`src/rtl/rr_arbiter8.sv`:
```
// rr_arbiter8: eight-requester round-robin arbiter for one shared resource.
// The owner keeps the grant until it asserts done, drops its request, or
// has held the resource for MAX_HOLD consecutive cycles (0 = no limit).
// Outputs are registered. grant, grant_idx and grant_valid always update
// together.
//
// Handshake: req[i] is a level request. The requester owns the resource
// while grant[i] is high. done is sampled only while a grant is active and
// releases the current owner on the next clock edge.
module rr_arbiter8 #(
  parameter int MAX_HOLD = 15
) (
  input  logic       clk,
  input  logic       rst_n,
  input  logic [7:0] req,
  input  logic       done,
  output logic [7:0] grant,
  output logic [2:0] grant_idx,
  output logic       grant_valid,
  output logic       timeout
);

  localparam int CW = (MAX_HOLD < 1) ? 1 : $clog2(MAX_HOLD + 1);
  localparam logic [CW-1:0] HOLD_LAST = (MAX_HOLD == 0) ? '0 : CW'(MAX_HOLD - 1);
  localparam logic [CW-1:0] CNT_MAX   = '1;

  typedef enum logic {S_IDLE = 1'b0, S_GRANT = 1'b1} state_t;

  state_t        r_state;
  state_t        w_state_nxt;
  logic [2:0]    r_ptr;
  logic [CW-1:0] r_cnt;
  logic [7:0]    r_grant;
  logic [2:0]    r_grant_idx;
  logic          r_grant_valid;
  logic          r_timeout;

  logic [2:0]    w_search_ptr;
  logic [3:0]    w_win;
  logic          w_win_found;
  logic [2:0]    w_win_idx;
  logic          w_rel_done;
  logic          w_rel_drop;
  logic          w_rel_hold;
  logic          w_release;

  logic [7:0]    w_grant_nxt;
  logic [2:0]    w_grant_idx_nxt;
  logic          w_grant_valid_nxt;
  logic          w_timeout_nxt;
  logic [2:0]    w_ptr_nxt;
  logic [CW-1:0] w_cnt_nxt;

  // Scan r starting just after p, ascending with wrap; p itself is checked last.
  // Returns {found, index}.
  function automatic logic [3:0] find_winner(input logic [7:0] r, input logic [2:0] p);
    logic [3:0] res;
    logic [2:0] idx;
    res = '0;
    for (int k = 1; k <= 8; k++) begin
      idx = p + 3'(k);
      if (!res[3] && r[idx]) res = {1'b1, idx};
    end
    return res;
  endfunction

  // Release conditions and the winner search (from the owner on a release).
  always_comb begin
    w_rel_done   = done;
    w_rel_drop   = !req[r_grant_idx];
    w_rel_hold   = (MAX_HOLD != 0) && (r_cnt == HOLD_LAST);
    w_release    = (r_state == S_GRANT) && (w_rel_done || w_rel_drop || w_rel_hold);
    w_search_ptr = (r_state == S_GRANT) ? r_grant_idx : r_ptr;
    w_win        = find_winner(req, w_search_ptr);
    w_win_found  = w_win[3];
    w_win_idx    = w_win[2:0];
  end

  // State register.
  always_ff @(posedge clk or negedge rst_n) begin
    if (!rst_n) r_state <= S_IDLE;
    else        r_state <= w_state_nxt;
  end

  // Next-state logic.
  always_comb begin
    w_state_nxt = r_state;
    case (r_state)
      S_IDLE:  if (w_win_found) w_state_nxt = S_GRANT;
      S_GRANT: if (w_release && !w_win_found) w_state_nxt = S_IDLE;
      default: w_state_nxt = S_IDLE;
    endcase
  end

  // Output / datapath next values.
  always_comb begin
    w_grant_nxt       = r_grant;
    w_grant_idx_nxt   = r_grant_idx;
    w_grant_valid_nxt = r_grant_valid;
    w_timeout_nxt     = 1'b0;
    w_ptr_nxt         = r_ptr;
    w_cnt_nxt         = r_cnt;
    case (r_state)
      S_IDLE: begin
        if (w_win_found) begin
          w_grant_nxt       = 8'b1 << w_win_idx;
          w_grant_idx_nxt   = w_win_idx;
          w_grant_valid_nxt = 1'b1;
          w_cnt_nxt         = '0;
        end
      end
      S_GRANT: begin
        if (w_release) begin
          w_ptr_nxt     = r_grant_idx;
          // Only a pure hold-limit release counts as a timeout.
          w_timeout_nxt = w_rel_hold && !w_rel_done && !w_rel_drop;
          w_cnt_nxt     = '0;
          if (w_win_found) begin
            w_grant_nxt       = 8'b1 << w_win_idx;
            w_grant_idx_nxt   = w_win_idx;
            w_grant_valid_nxt = 1'b1;
          end else begin
            w_grant_nxt       = '0;
            w_grant_idx_nxt   = '0;
            w_grant_valid_nxt = 1'b0;
          end
        end else if (r_cnt != CNT_MAX) begin
          w_cnt_nxt = r_cnt + 1'b1;
        end
      end
      default: ;
    endcase
  end

  // Registered outputs, pointer and hold counter.
  always_ff @(posedge clk or negedge rst_n) begin
    if (!rst_n) begin
      r_grant       <= '0;
      r_grant_idx   <= '0;
      r_grant_valid <= 1'b0;
      r_timeout     <= 1'b0;
      r_ptr         <= 3'd7;
      r_cnt         <= '0;
    end else begin
      r_grant       <= w_grant_nxt;
      r_grant_idx   <= w_grant_idx_nxt;
      r_grant_valid <= w_grant_valid_nxt;
      r_timeout     <= w_timeout_nxt;
      r_ptr         <= w_ptr_nxt;
      r_cnt         <= w_cnt_nxt;
    end
  end

  assign grant       = r_grant;
  assign grant_idx   = r_grant_idx;
  assign grant_valid = r_grant_valid;
  assign timeout     = r_timeout;

endmodule
```
`config.mk`:
```
export PLATFORM = ihp-sg13g2
export DESIGN_NAME = rr_arbiter8
export DESIGN_NICKNAME = d
export VERILOG_FILES = /design/src/rtl/rr_arbiter8.sv
export SDC_FILE = /design/constraint.sdc
export NUM_CORES = 1
export LEC_CHECK = 0
export ABC_CLOCK_PERIOD_IN_PS = 2000
export BUFFER_PORTS_ARGS = -buffer_cell sg13g2_buf_2
export CORE_ASPECT_RATIO = 1.2
export CORE_UTILIZATION = 55
export CTS_CLUSTER_SIZE = 6
export DETAILED_ROUTE_END_ITERATION = 10
export PLACE_DENSITY = 0.83
export SYNTH_ARGS = -nofsm -noshare
export SYNTH_HDL_FRONTEND = slang
export SYNTH_SLANG_ARGS = --single-unit
```
`constraint.sdc`:
```
create_clock -name clk -period 2 [get_ports clk]
set_input_delay 0.5 -clock clk [delete_from_list [all_inputs] [get_ports clk]]
set_output_delay 0.5 -clock clk [all_outputs]
set_load 0.02 [all_outputs]
```
==> run summary, run 1 <==
WP data required: 2050 ps
Register bit total from synthesis: 21
CTS HTree Levels: 2
Ratio of cells with drive above 1 in the final layout: 0.2288
Max Root-Sink Buffers: 2
Initial Util: 0.5762
Leakage: 155.1 nW
Setup ws final: -80.33 ps
WL/cell: 25.77 µm
I/O Buffers: 23
Synth Area per Inst: 14.05 µm²
Vias: 2924
Worst setup EP type: register
Final worst path period share: 1.040
Final Max Slew Viols: 0
First-pass iteration count of the detailed router: 5
Fmax: 0.4807 GHz
Finished Layout Cells: 424
Slew headroom: 0.8918
Number of setup violations in the final report: 9
Critical path cell sequence: buf_2 > nor2_2 > nor2_2 > buf_8 > mux4_1 > a221oi_1 > buf_2 > nor2_2 > a221oi_1 > buf_1 > nor2b_1 > a221oi_1 > buf_2 > inv_4 > o21ai_1
GR Overflow Total: 0
Xor/xnor share of the synthesized area: 0
Failing checks: negative setup slack
Worst Path Max Fanout: 8
Total Wirelength: 10930 µm
Final Cell Area: 5225 µm²
Die H: 129.5 µm
N_diodes: 0
Status: complete, but fails checks
Core Region: 7098 µm²
R2r setup slk: -80 ps
Worst vdd ir: 15.24 mV
Final net count: 434
Placed instance count: 375
Die Wd: 113.7 µm
Final HPWL DP: 7973 µm
Cell Area, Placed: 4612 µm²
Compound-Gate Fraction of Synth Area: 0.2106
Mux cell area share after synthesis: 0.1384
Critical path's largest stage delay: 270 ps
Metal3 Use GR: 0.1236
Number of global-route vias before repair: 2449
Slowest CP cell: mux4_1
Crit path capture: grant_idx[1]$_DFFE_PN0P_
First-pass GRT wire length: 15520 µm
Max-fanout violation count: 0
CTS Buf Count: 5
Min Tclk post-route: 2080 ps
Post-Syn Nets: 302
Synth-to-layout area growth: 27.77%
Hold Crit Class: register to register
YS warnings: 1
# fillers: 324
Initial antenna violation count: 0
Pin count of the biggest net entering global routing: 9
Skew-Pair Late Insertion Delay: 190 ps
Simple-Gate Fraction of Synth Area: 0.3040
Routability cong.: 0.5796
Register area share after synthesis: 0.2516
Grt peak-use layer: Metal2
Clock skew: 3.663 ps
DR vias/cell: 6.896
Main combinational cell family by area after synthesis: simple AND/OR/NAND/NOR gates
Final hold violation count: 0
DR iter-0 viols: 319
Reg-to-Reg End: grant_idx[1]$_DFFE_PN0P_
R2r startpoint: r_state$_DFF_PN0_
CTS tree: built
Die area: 14720 µm²
Netlist cell types: 37
# DRC: 0
GRT Overall Usage: 0.09489
CTS sink cnt: 21
Post-Syn Instances: 291
Metal4 Use GR: 0.004293
Slew @ Worst Pin: 271.4 ps
Mapped cell area: 4090 µm²
Rows: 24
Total power: 0.003911 W
Max cap viols: 0
CP arrival: 2130 ps
Reg2reg path depth: 15
IO Pins: 24
Critical Path Start Type: register
Clk pin slew, worst setup/hold paths: 40 ps
Fin util: 0.7362
Tap cells: 0
Worst Setup SP: r_state$_DFF_PN0_
Setup Crit Path Kind: register to register
Pwr/cell area: 748.5 nW/µm²
GR Metal2 Demand/Resource: 0.2708
Post-synth top flop: dfrbpq_1
CTS root buf: buf_4
RSZ-0062 raised after global routing: yes
Final ANT Viol Nets: 0
[registers in the layout, indices dropped and copies added, names as in the netlist]
signal	cells
grant	8
grant_idx	3
grant_valid	1
r_cnt	4
r_ptr	3
r_state	1
timeout	1
[power by group]
part / switching, W / total, W / internal [W]
clock: 0.0000900 / 0.000187 / 0.0000964
sequential: 0.000107 / 0.000886 / 0.000780
combinational: 0.00149 / 0.00284 / 0.00135
total: 0.00168 / 0.00391 / 0.00223
[layer usage]
| metal | vias to the layer above | wire (µm) | share of wire |
|---|---|---|---|
| Metal5 | - | 66 | 0.0060 |
| Metal4 | 12 | 1473 | 0.13 |
| Metal3 | 240 | 3929 | 0.36 |
| Metal2 | 1312 | 5459 | 0.50 |
| Metal1 | 1360 | - | - |
[synth_stat cells (5+ instances only)]
library cell,number,area [µm²]
o21ai_1,39,353.8
nand2_1,32,232.2
dfrbpq_1,21,1029
a22oi_1,17,184.4
a21oi_1,16,145.2
nor2b_1,14,127.0
nand3_1,13,117.9
nor2_1,12,87.09
nor3_1,12,108.9
and2_1,11,99.79
inv_1,9,48.99
mux2_1,9,163.3
mux4_1,9,342.9
nand2b_1,8,72.58
a21o_1,6,76.20
a221oi_1,6,87.09
buf_2,5,45.36
buf_8,5,117.9
nand4_1,5,54.43
nor2_2,5,54.43
[worst min path at each step]
stage	slack, ps	cells past startpoint	endpoint	start
3_3_place_gp	270	2	grant[6]$_DFFE_PN0P_	grant[6]$_DFFE_PN0P_
6_report	290	2	grant[7]$_DFFE_PN0P_	grant[7]$_DFFE_PN0P_
4_1_cts	290	2	grant[7]$_DFFE_PN0P_	grant[7]$_DFFE_PN0P_
2_1_floorplan	280	2	r_cnt[3]$_DFFE_PN0P_	r_cnt[3]$_DFFE_PN0P_
3_5_place_dp	280	2	grant[7]$_DFFE_PN0P_	grant[7]$_DFFE_PN0P_
5_1_grt	300	2	grant[3]$_DFFE_PN0P_	grant[3]$_DFFE_PN0P_
[area by class of cell]
class / instances / area [µm²] / share of cell area
flip-flops and latches: 21 / 1038 / 0.1986
inverters: 10 / 59.88 / 0.01146
multi-input cells: 241 / 2756 / 0.5274
repair buffers: 144 / 1283 / 0.2455
clock inverters: 3 / 16.33 / 0.003125
clock buffers: 5 / 72.58 / 0.01389
[critical path, delay by kind of cell (launching register included)]
family	cells	cell delay [ps]
AO/OA/AOI/OAI	4	570
buffers and inverters	6	670
flip-flops	1	240
multiplexers	1	270
AND/OR/NAND/NOR	4	200
[cell families after synthesis]
| kind of cell | Yosys count |
|---|---|
| compound gates | 85 |
| mux | 21 |
| flops | 21 |
| simple gates | 135 |
| buf+inv | 29 |
[metrics by stage]
stage	setup WS (ps)	setup TNS (ps)	hold slack (ps)
CTS	6.706	0	287.4
global route	-176.3	-1638	297.0
detailed placement	-138.4	-1130	276.1
global placement	-104.7	-852.1	274.6
floorplan	-31.59	-174.0	280.5
finish	-80.33	-404.0	285.9
[repair_timing]
item / CTS / global route
endpoints found under the setup margin: 10 / 15
hold buffers: 0 / 0
gates resized for setup: 3 / 40
pin swaps: 3 / 29
setup buffers: 5 / 36
cloned: 0 / 0
[cell usage in the layout, fill, tap and decap left out, types with 3 or more instances in the layout]
| master | n |
|---|---|
| or2_2 | 5 |
| buf_8 | 9 |
| a21o_1 | 6 |
| or3_1 | 4 |
| and2_2 | 3 |
| buf_2 | 34 |
| a21oi_1 | 14 |
| nor2b_1 | 14 |
| nand3_1 | 13 |
| o21ai_1 | 39 |
| mux2_1 | 8 |
| a21oi_2 | 3 |
| nor2_1 | 10 |
| nand2_2 | 9 |
| dfrbpq_2 | 5 |
| a22oi_1 | 17 |
| nor3_1 | 9 |
| and2_1 | 9 |
| mux2_2 | 4 |
| or4_1 | 3 |
| nand2_1 | 25 |
| nor2_2 | 7 |
| dfrbpq_1 | 16 |
| buf_1 | 97 |
| nand4_1 | 5 |
| nor3_2 | 3 |
| buf_4 | 9 |
| mux4_1 | 9 |
| inv_1 | 12 |
| a221oi_1 | 6 |
| nand2b_1 | 6 |
Power figures use the tool's default switching activity.
==> inputs of run 2 (changes only) <==
- ABC_AREA: unset -> 1
- CORE_UTILIZATION: 55 -> 54
- GPL_ROUTABILITY_DRIVEN: unset -> 0
==> run 2 against run 1 <==
The run still ends with negative setup slack unresolved; global-route usage shrank 2.0 points; non-clock buffer count down 65; fmax increased by 3.5%; via count is 26% lower; routed wire length down 35%; clock skew about the same; worst setup slack improved by 70 ps; critical endpoint is now grant[1]$_DFFE_PN0P_; highest routed layer is now Metal4.
==> run summary, run 2 <==
CP arrival: 2080 ps (was 2130 ps)
Stages on worst setup path: 18 (was 15)
Final hold violation count: 0 (unchanged)
Slew @ Worst Pin: 210.4 ps (was 271.4 ps)
CTS sink cnt: 21 (unchanged)
Hold slack final: 293.3 ps (was 285.9 ps)
Max Root-Sink Buffers: 2 (unchanged)
Hold Crit Class: register to register (unchanged)
WP data required: 2070 ps (was 2050 ps)
Initial Util: 0.5606 (was 0.5762)
Pin count of the biggest net entering global routing: 9 (unchanged)
Max FFs per register: 8 (unchanged)
Clock skew: 3.669 ps (was 3.663 ps)
Tap cells: 0 (unchanged)
Setup Crit Path Kind: register to register (unchanged)
GRT Overall Usage: 0.07474 (was 0.09489)
CTS Hold Bufs: 0 (unchanged)
Final HPWL DP: 5403 µm (was 7973 µm)
Final Max Slew Viols: 0 (unchanged)
Worst setup EP type: register (unchanged)
Most frequent cells in the layout: 90 x nand2_1, 44 x buf_1, 33 x nand3_1 (was 97 x buf_1, 39 x o21ai_1, 34 x buf_2)
Area share of the largest cell type after synthesis: 0.3127 (was 0.2516)
Synth Area per Inst: 11.04 µm² (was 14.05 µm²)
Top-count cell post-synth: nand2_1 (was o21ai_1)
Initial antenna violation count: 0 (unchanged)
Status: complete, but fails checks (unchanged)
Register bit total from synthesis: 21 (unchanged)
CTS Buf Count: 5 (unchanged)
CTS tree: built (unchanged)
Synth top area cells: dfrbpq_1 31%, nand2_1 24%, nand3_1 9.1% (was dfrbpq_1 25%, o21ai_1 8.7%, mux4_1 8.4%)
Number of global-route vias before repair: 1921 (was 2449)
Rows: 22 (was 24)
Critical path cell sequence: inv_4 > nand2_2 > nand2_2 > buf_1 > nand2_1 > nand3_1 > nand3_1 > nand2_2 > nor2_2 > buf_2 > nand3_1 > nor2_2 > nand4_1 > nand2_1 > nor2b_1 > nor2b_2 > nand3_1 > nand2_1 (was buf_2 > nor2_2 > nor2_2 > buf_8 > mux4_1 > a221oi_1 > buf_2 > nor2_2 > a221oi_1 > buf_1 > nor2b_1 > a221oi_1 > buf_2 > inv_4 > o21ai_1)
Number of setup violations in the final report: 1 (was 9)
CP most frequent cell: nand3_1
# DRC: 0 (unchanged)
Reg2reg path depth: 18 (was 15)
Netlist cell types: 23 (was 37)
Final net count: 389 (was 434)
Die area: 12800 µm² (was 14720 µm²)
WL/cell: 18.82 µm (was 25.77 µm)
DR vias/cell: 5.744 (was 6.896)
Synth-to-layout area growth: 24.21% (was 27.77%)
Post-Syn Instances: 298 (was 291)
Final Cell Area: 4086 µm² (was 5225 µm²)
Final worst path period share: 1.005 (was 1.040)
Register area share after synthesis: 0.3127 (was 0.2516)
Setup ws final: -10.79 ps (was -80.33 ps)
I/O Buffers: 23 (unchanged)
WP buf/inv: 3 (was 6)
Final ANT Viol Nets: 0 (unchanged)
Cell Area, Placed: 3642 µm² (was 4612 µm²)
Total Wirelength: 7134 µm (was 10930 µm)
Delay-heaviest family, CP: simple AND/OR/NAND/NOR gates (was buffers and inverters)
Vias: 2177 (was 2924)
Die Wd: 106.3 µm (was 113.7 µm)
Failing checks: negative setup slack (unchanged)
Ratio of cells with drive above 1 in the final layout: 0.2296 (was 0.2288)
Skew-Pair Late Insertion Delay: 190 ps (about the same)
First-pass GRT wire length: 10890 µm (was 15520 µm)
Core Region: 5868 µm² (was 7098 µm²)
Slew headroom: 0.9161 (was 0.8918)
Hold depth: 2 (unchanged)
Slowest CP cell: dfrbpq_2 (was mux4_1)
N_diodes: 0 (unchanged)
GR Overflow Total: 0 (unchanged)
CTS root buf: buf_4 (unchanged)
Critical Path Start Type: register (unchanged)
CTS HTree Levels: 2 (unchanged)
RSZ-0062 raised after global routing: yes (unchanged)
Post-synth top cells: 109 x nand2_1, 33 x nand3_1, 32 x nor2_1 (was 39 x o21ai_1, 32 x nand2_1, 21 x dfrbpq_1)
IO Pins: 24 (unchanged)
YS warnings: 1 (unchanged)
Most common cell after layout, fill and taps aside: nand2_1 (was buf_1)
Post-synth top flop: dfrbpq_1 (unchanged)
Critical path's largest stage delay: 250 ps (was 270 ps)
DR iter-0 viols: 167 (was 319)
Max cap viols: 0 (unchanged)
First-pass iteration count of the detailed router: 4 (was 5)
Fmax: 0.4973 GHz (was 0.4807 GHz)
Mapped cell area: 3290 µm² (was 4090 µm²)
Die H: 120.5 µm (was 129.5 µm)
Fin util: 0.6964 (was 0.7362)
Max-fanout violation count: 0 (unchanged)
Clk pin slew, worst setup/hold paths: 40 ps (about the same)
Worst Path Max Fanout: 8 (unchanged)
Post-Syn Nets: 309 (was 302)
Min Tclk post-route: 2011 ps (was 2080 ps)
Largest area contributor in the netlist: dfrbpq_1 (unchanged)
run 2: cell count changes in the layout (fill, tap and decap cells not counted), sizes merged, moves of 11 or more:
cell	change
nand2	+83
buf	-65
nand3	+20
o21ai	-20
inv	+19
nor2	+18
a22oi	-16
mux2	-12
and2	-11
nor2b	-11
run 2: final timing paths:
check | start | to | slack, ps
setup / recovery | r_state$_DFF_PN0_ | grant[1]$_DFFE_PN0P_ | -10
hold / removal | grant[5]$_DFFE_PN0P_ | grant[5]$_DFFE_PN0P_ | 290
min in group asynchronous | rst_n | grant_idx[0]$_DFFE_PN0P_ | 560
hold reg to reg | grant[5]$_DFFE_PN0P_ | grant[5]$_DFFE_PN0P_ | 290
max in group asynchronous | rst_n | grant[3]$_DFFE_PN0P_ | 1160
setup reg to reg | r_state$_DFF_PN0_ | grant[1]$_DFFE_PN0P_ | -10
run 2: worst reg2reg max path: stages, from the launching register on:
cell      delay [ps]
dfrbpq_2         250
inv_4             60
nand2_2           50
nand2_2          130
buf_1            110
nand2_1           50
nand3_1          100
nand3_1          100
nand2_2           80
nor2_2            80
buf_2             90
nand3_1          100
nor2_2            90
nand4_1          200
nand2_1          100
nor2b_1           50
nor2b_2           90
nand3_1          110
nand2_1           60
run 2: per-stage QoR:
stage               setup WS [ps]  std cells  setup TNS, ps
floorplan                   279.8        298              0
global placement            33.69        347              0
detailed placement         -33.14        347         -94.17
CTS                         23.26        355              0
global route               -224.8        379          -2100
finish                     -10.79        379         -10.79
run 2: cell families after synthesis:
logic type             synth area share
AND/OR/NAND/NOR                  0.4975
buffers and inverters           0.08274
XOR/XNOR                       0.004413
flip-flops                       0.3127
AO/OA/AOI/OAI                    0.1026
run 2: area by class of cell:
class / instances / area [µm²]
inverter: 29 / 168.7
timing repair buffer: 79 / 691.3
multi-input combinational: 242 / 2105
clock inverter: 3 / 16.33
fill: 316 / 1782
sequential: 21 / 1032
clock buffer: 5 / 72.58
run 2: what timing repair did:
action,CTS,global route
setup buffers,0,24
setup endpoints to repair,9,16
gates resized for setup,1,47
pin swaps,0,19
run 2: layer usage:
layer   part of all wire  GRT usage  routed length (µm)  vias to the layer above
Metal1                 -          -                   -                     1133
Metal3              0.35    0.09770                2528                      107
Metal2              0.56     0.2144                3980                      937
Metal5                 0          0                   0                        -
Metal4             0.088   0.001142                 625                        0
Power of run 2 is left out: the tool's default activity adds up to more than one toggle a clock period on the data nets, which glitch-free logic cannot reach.
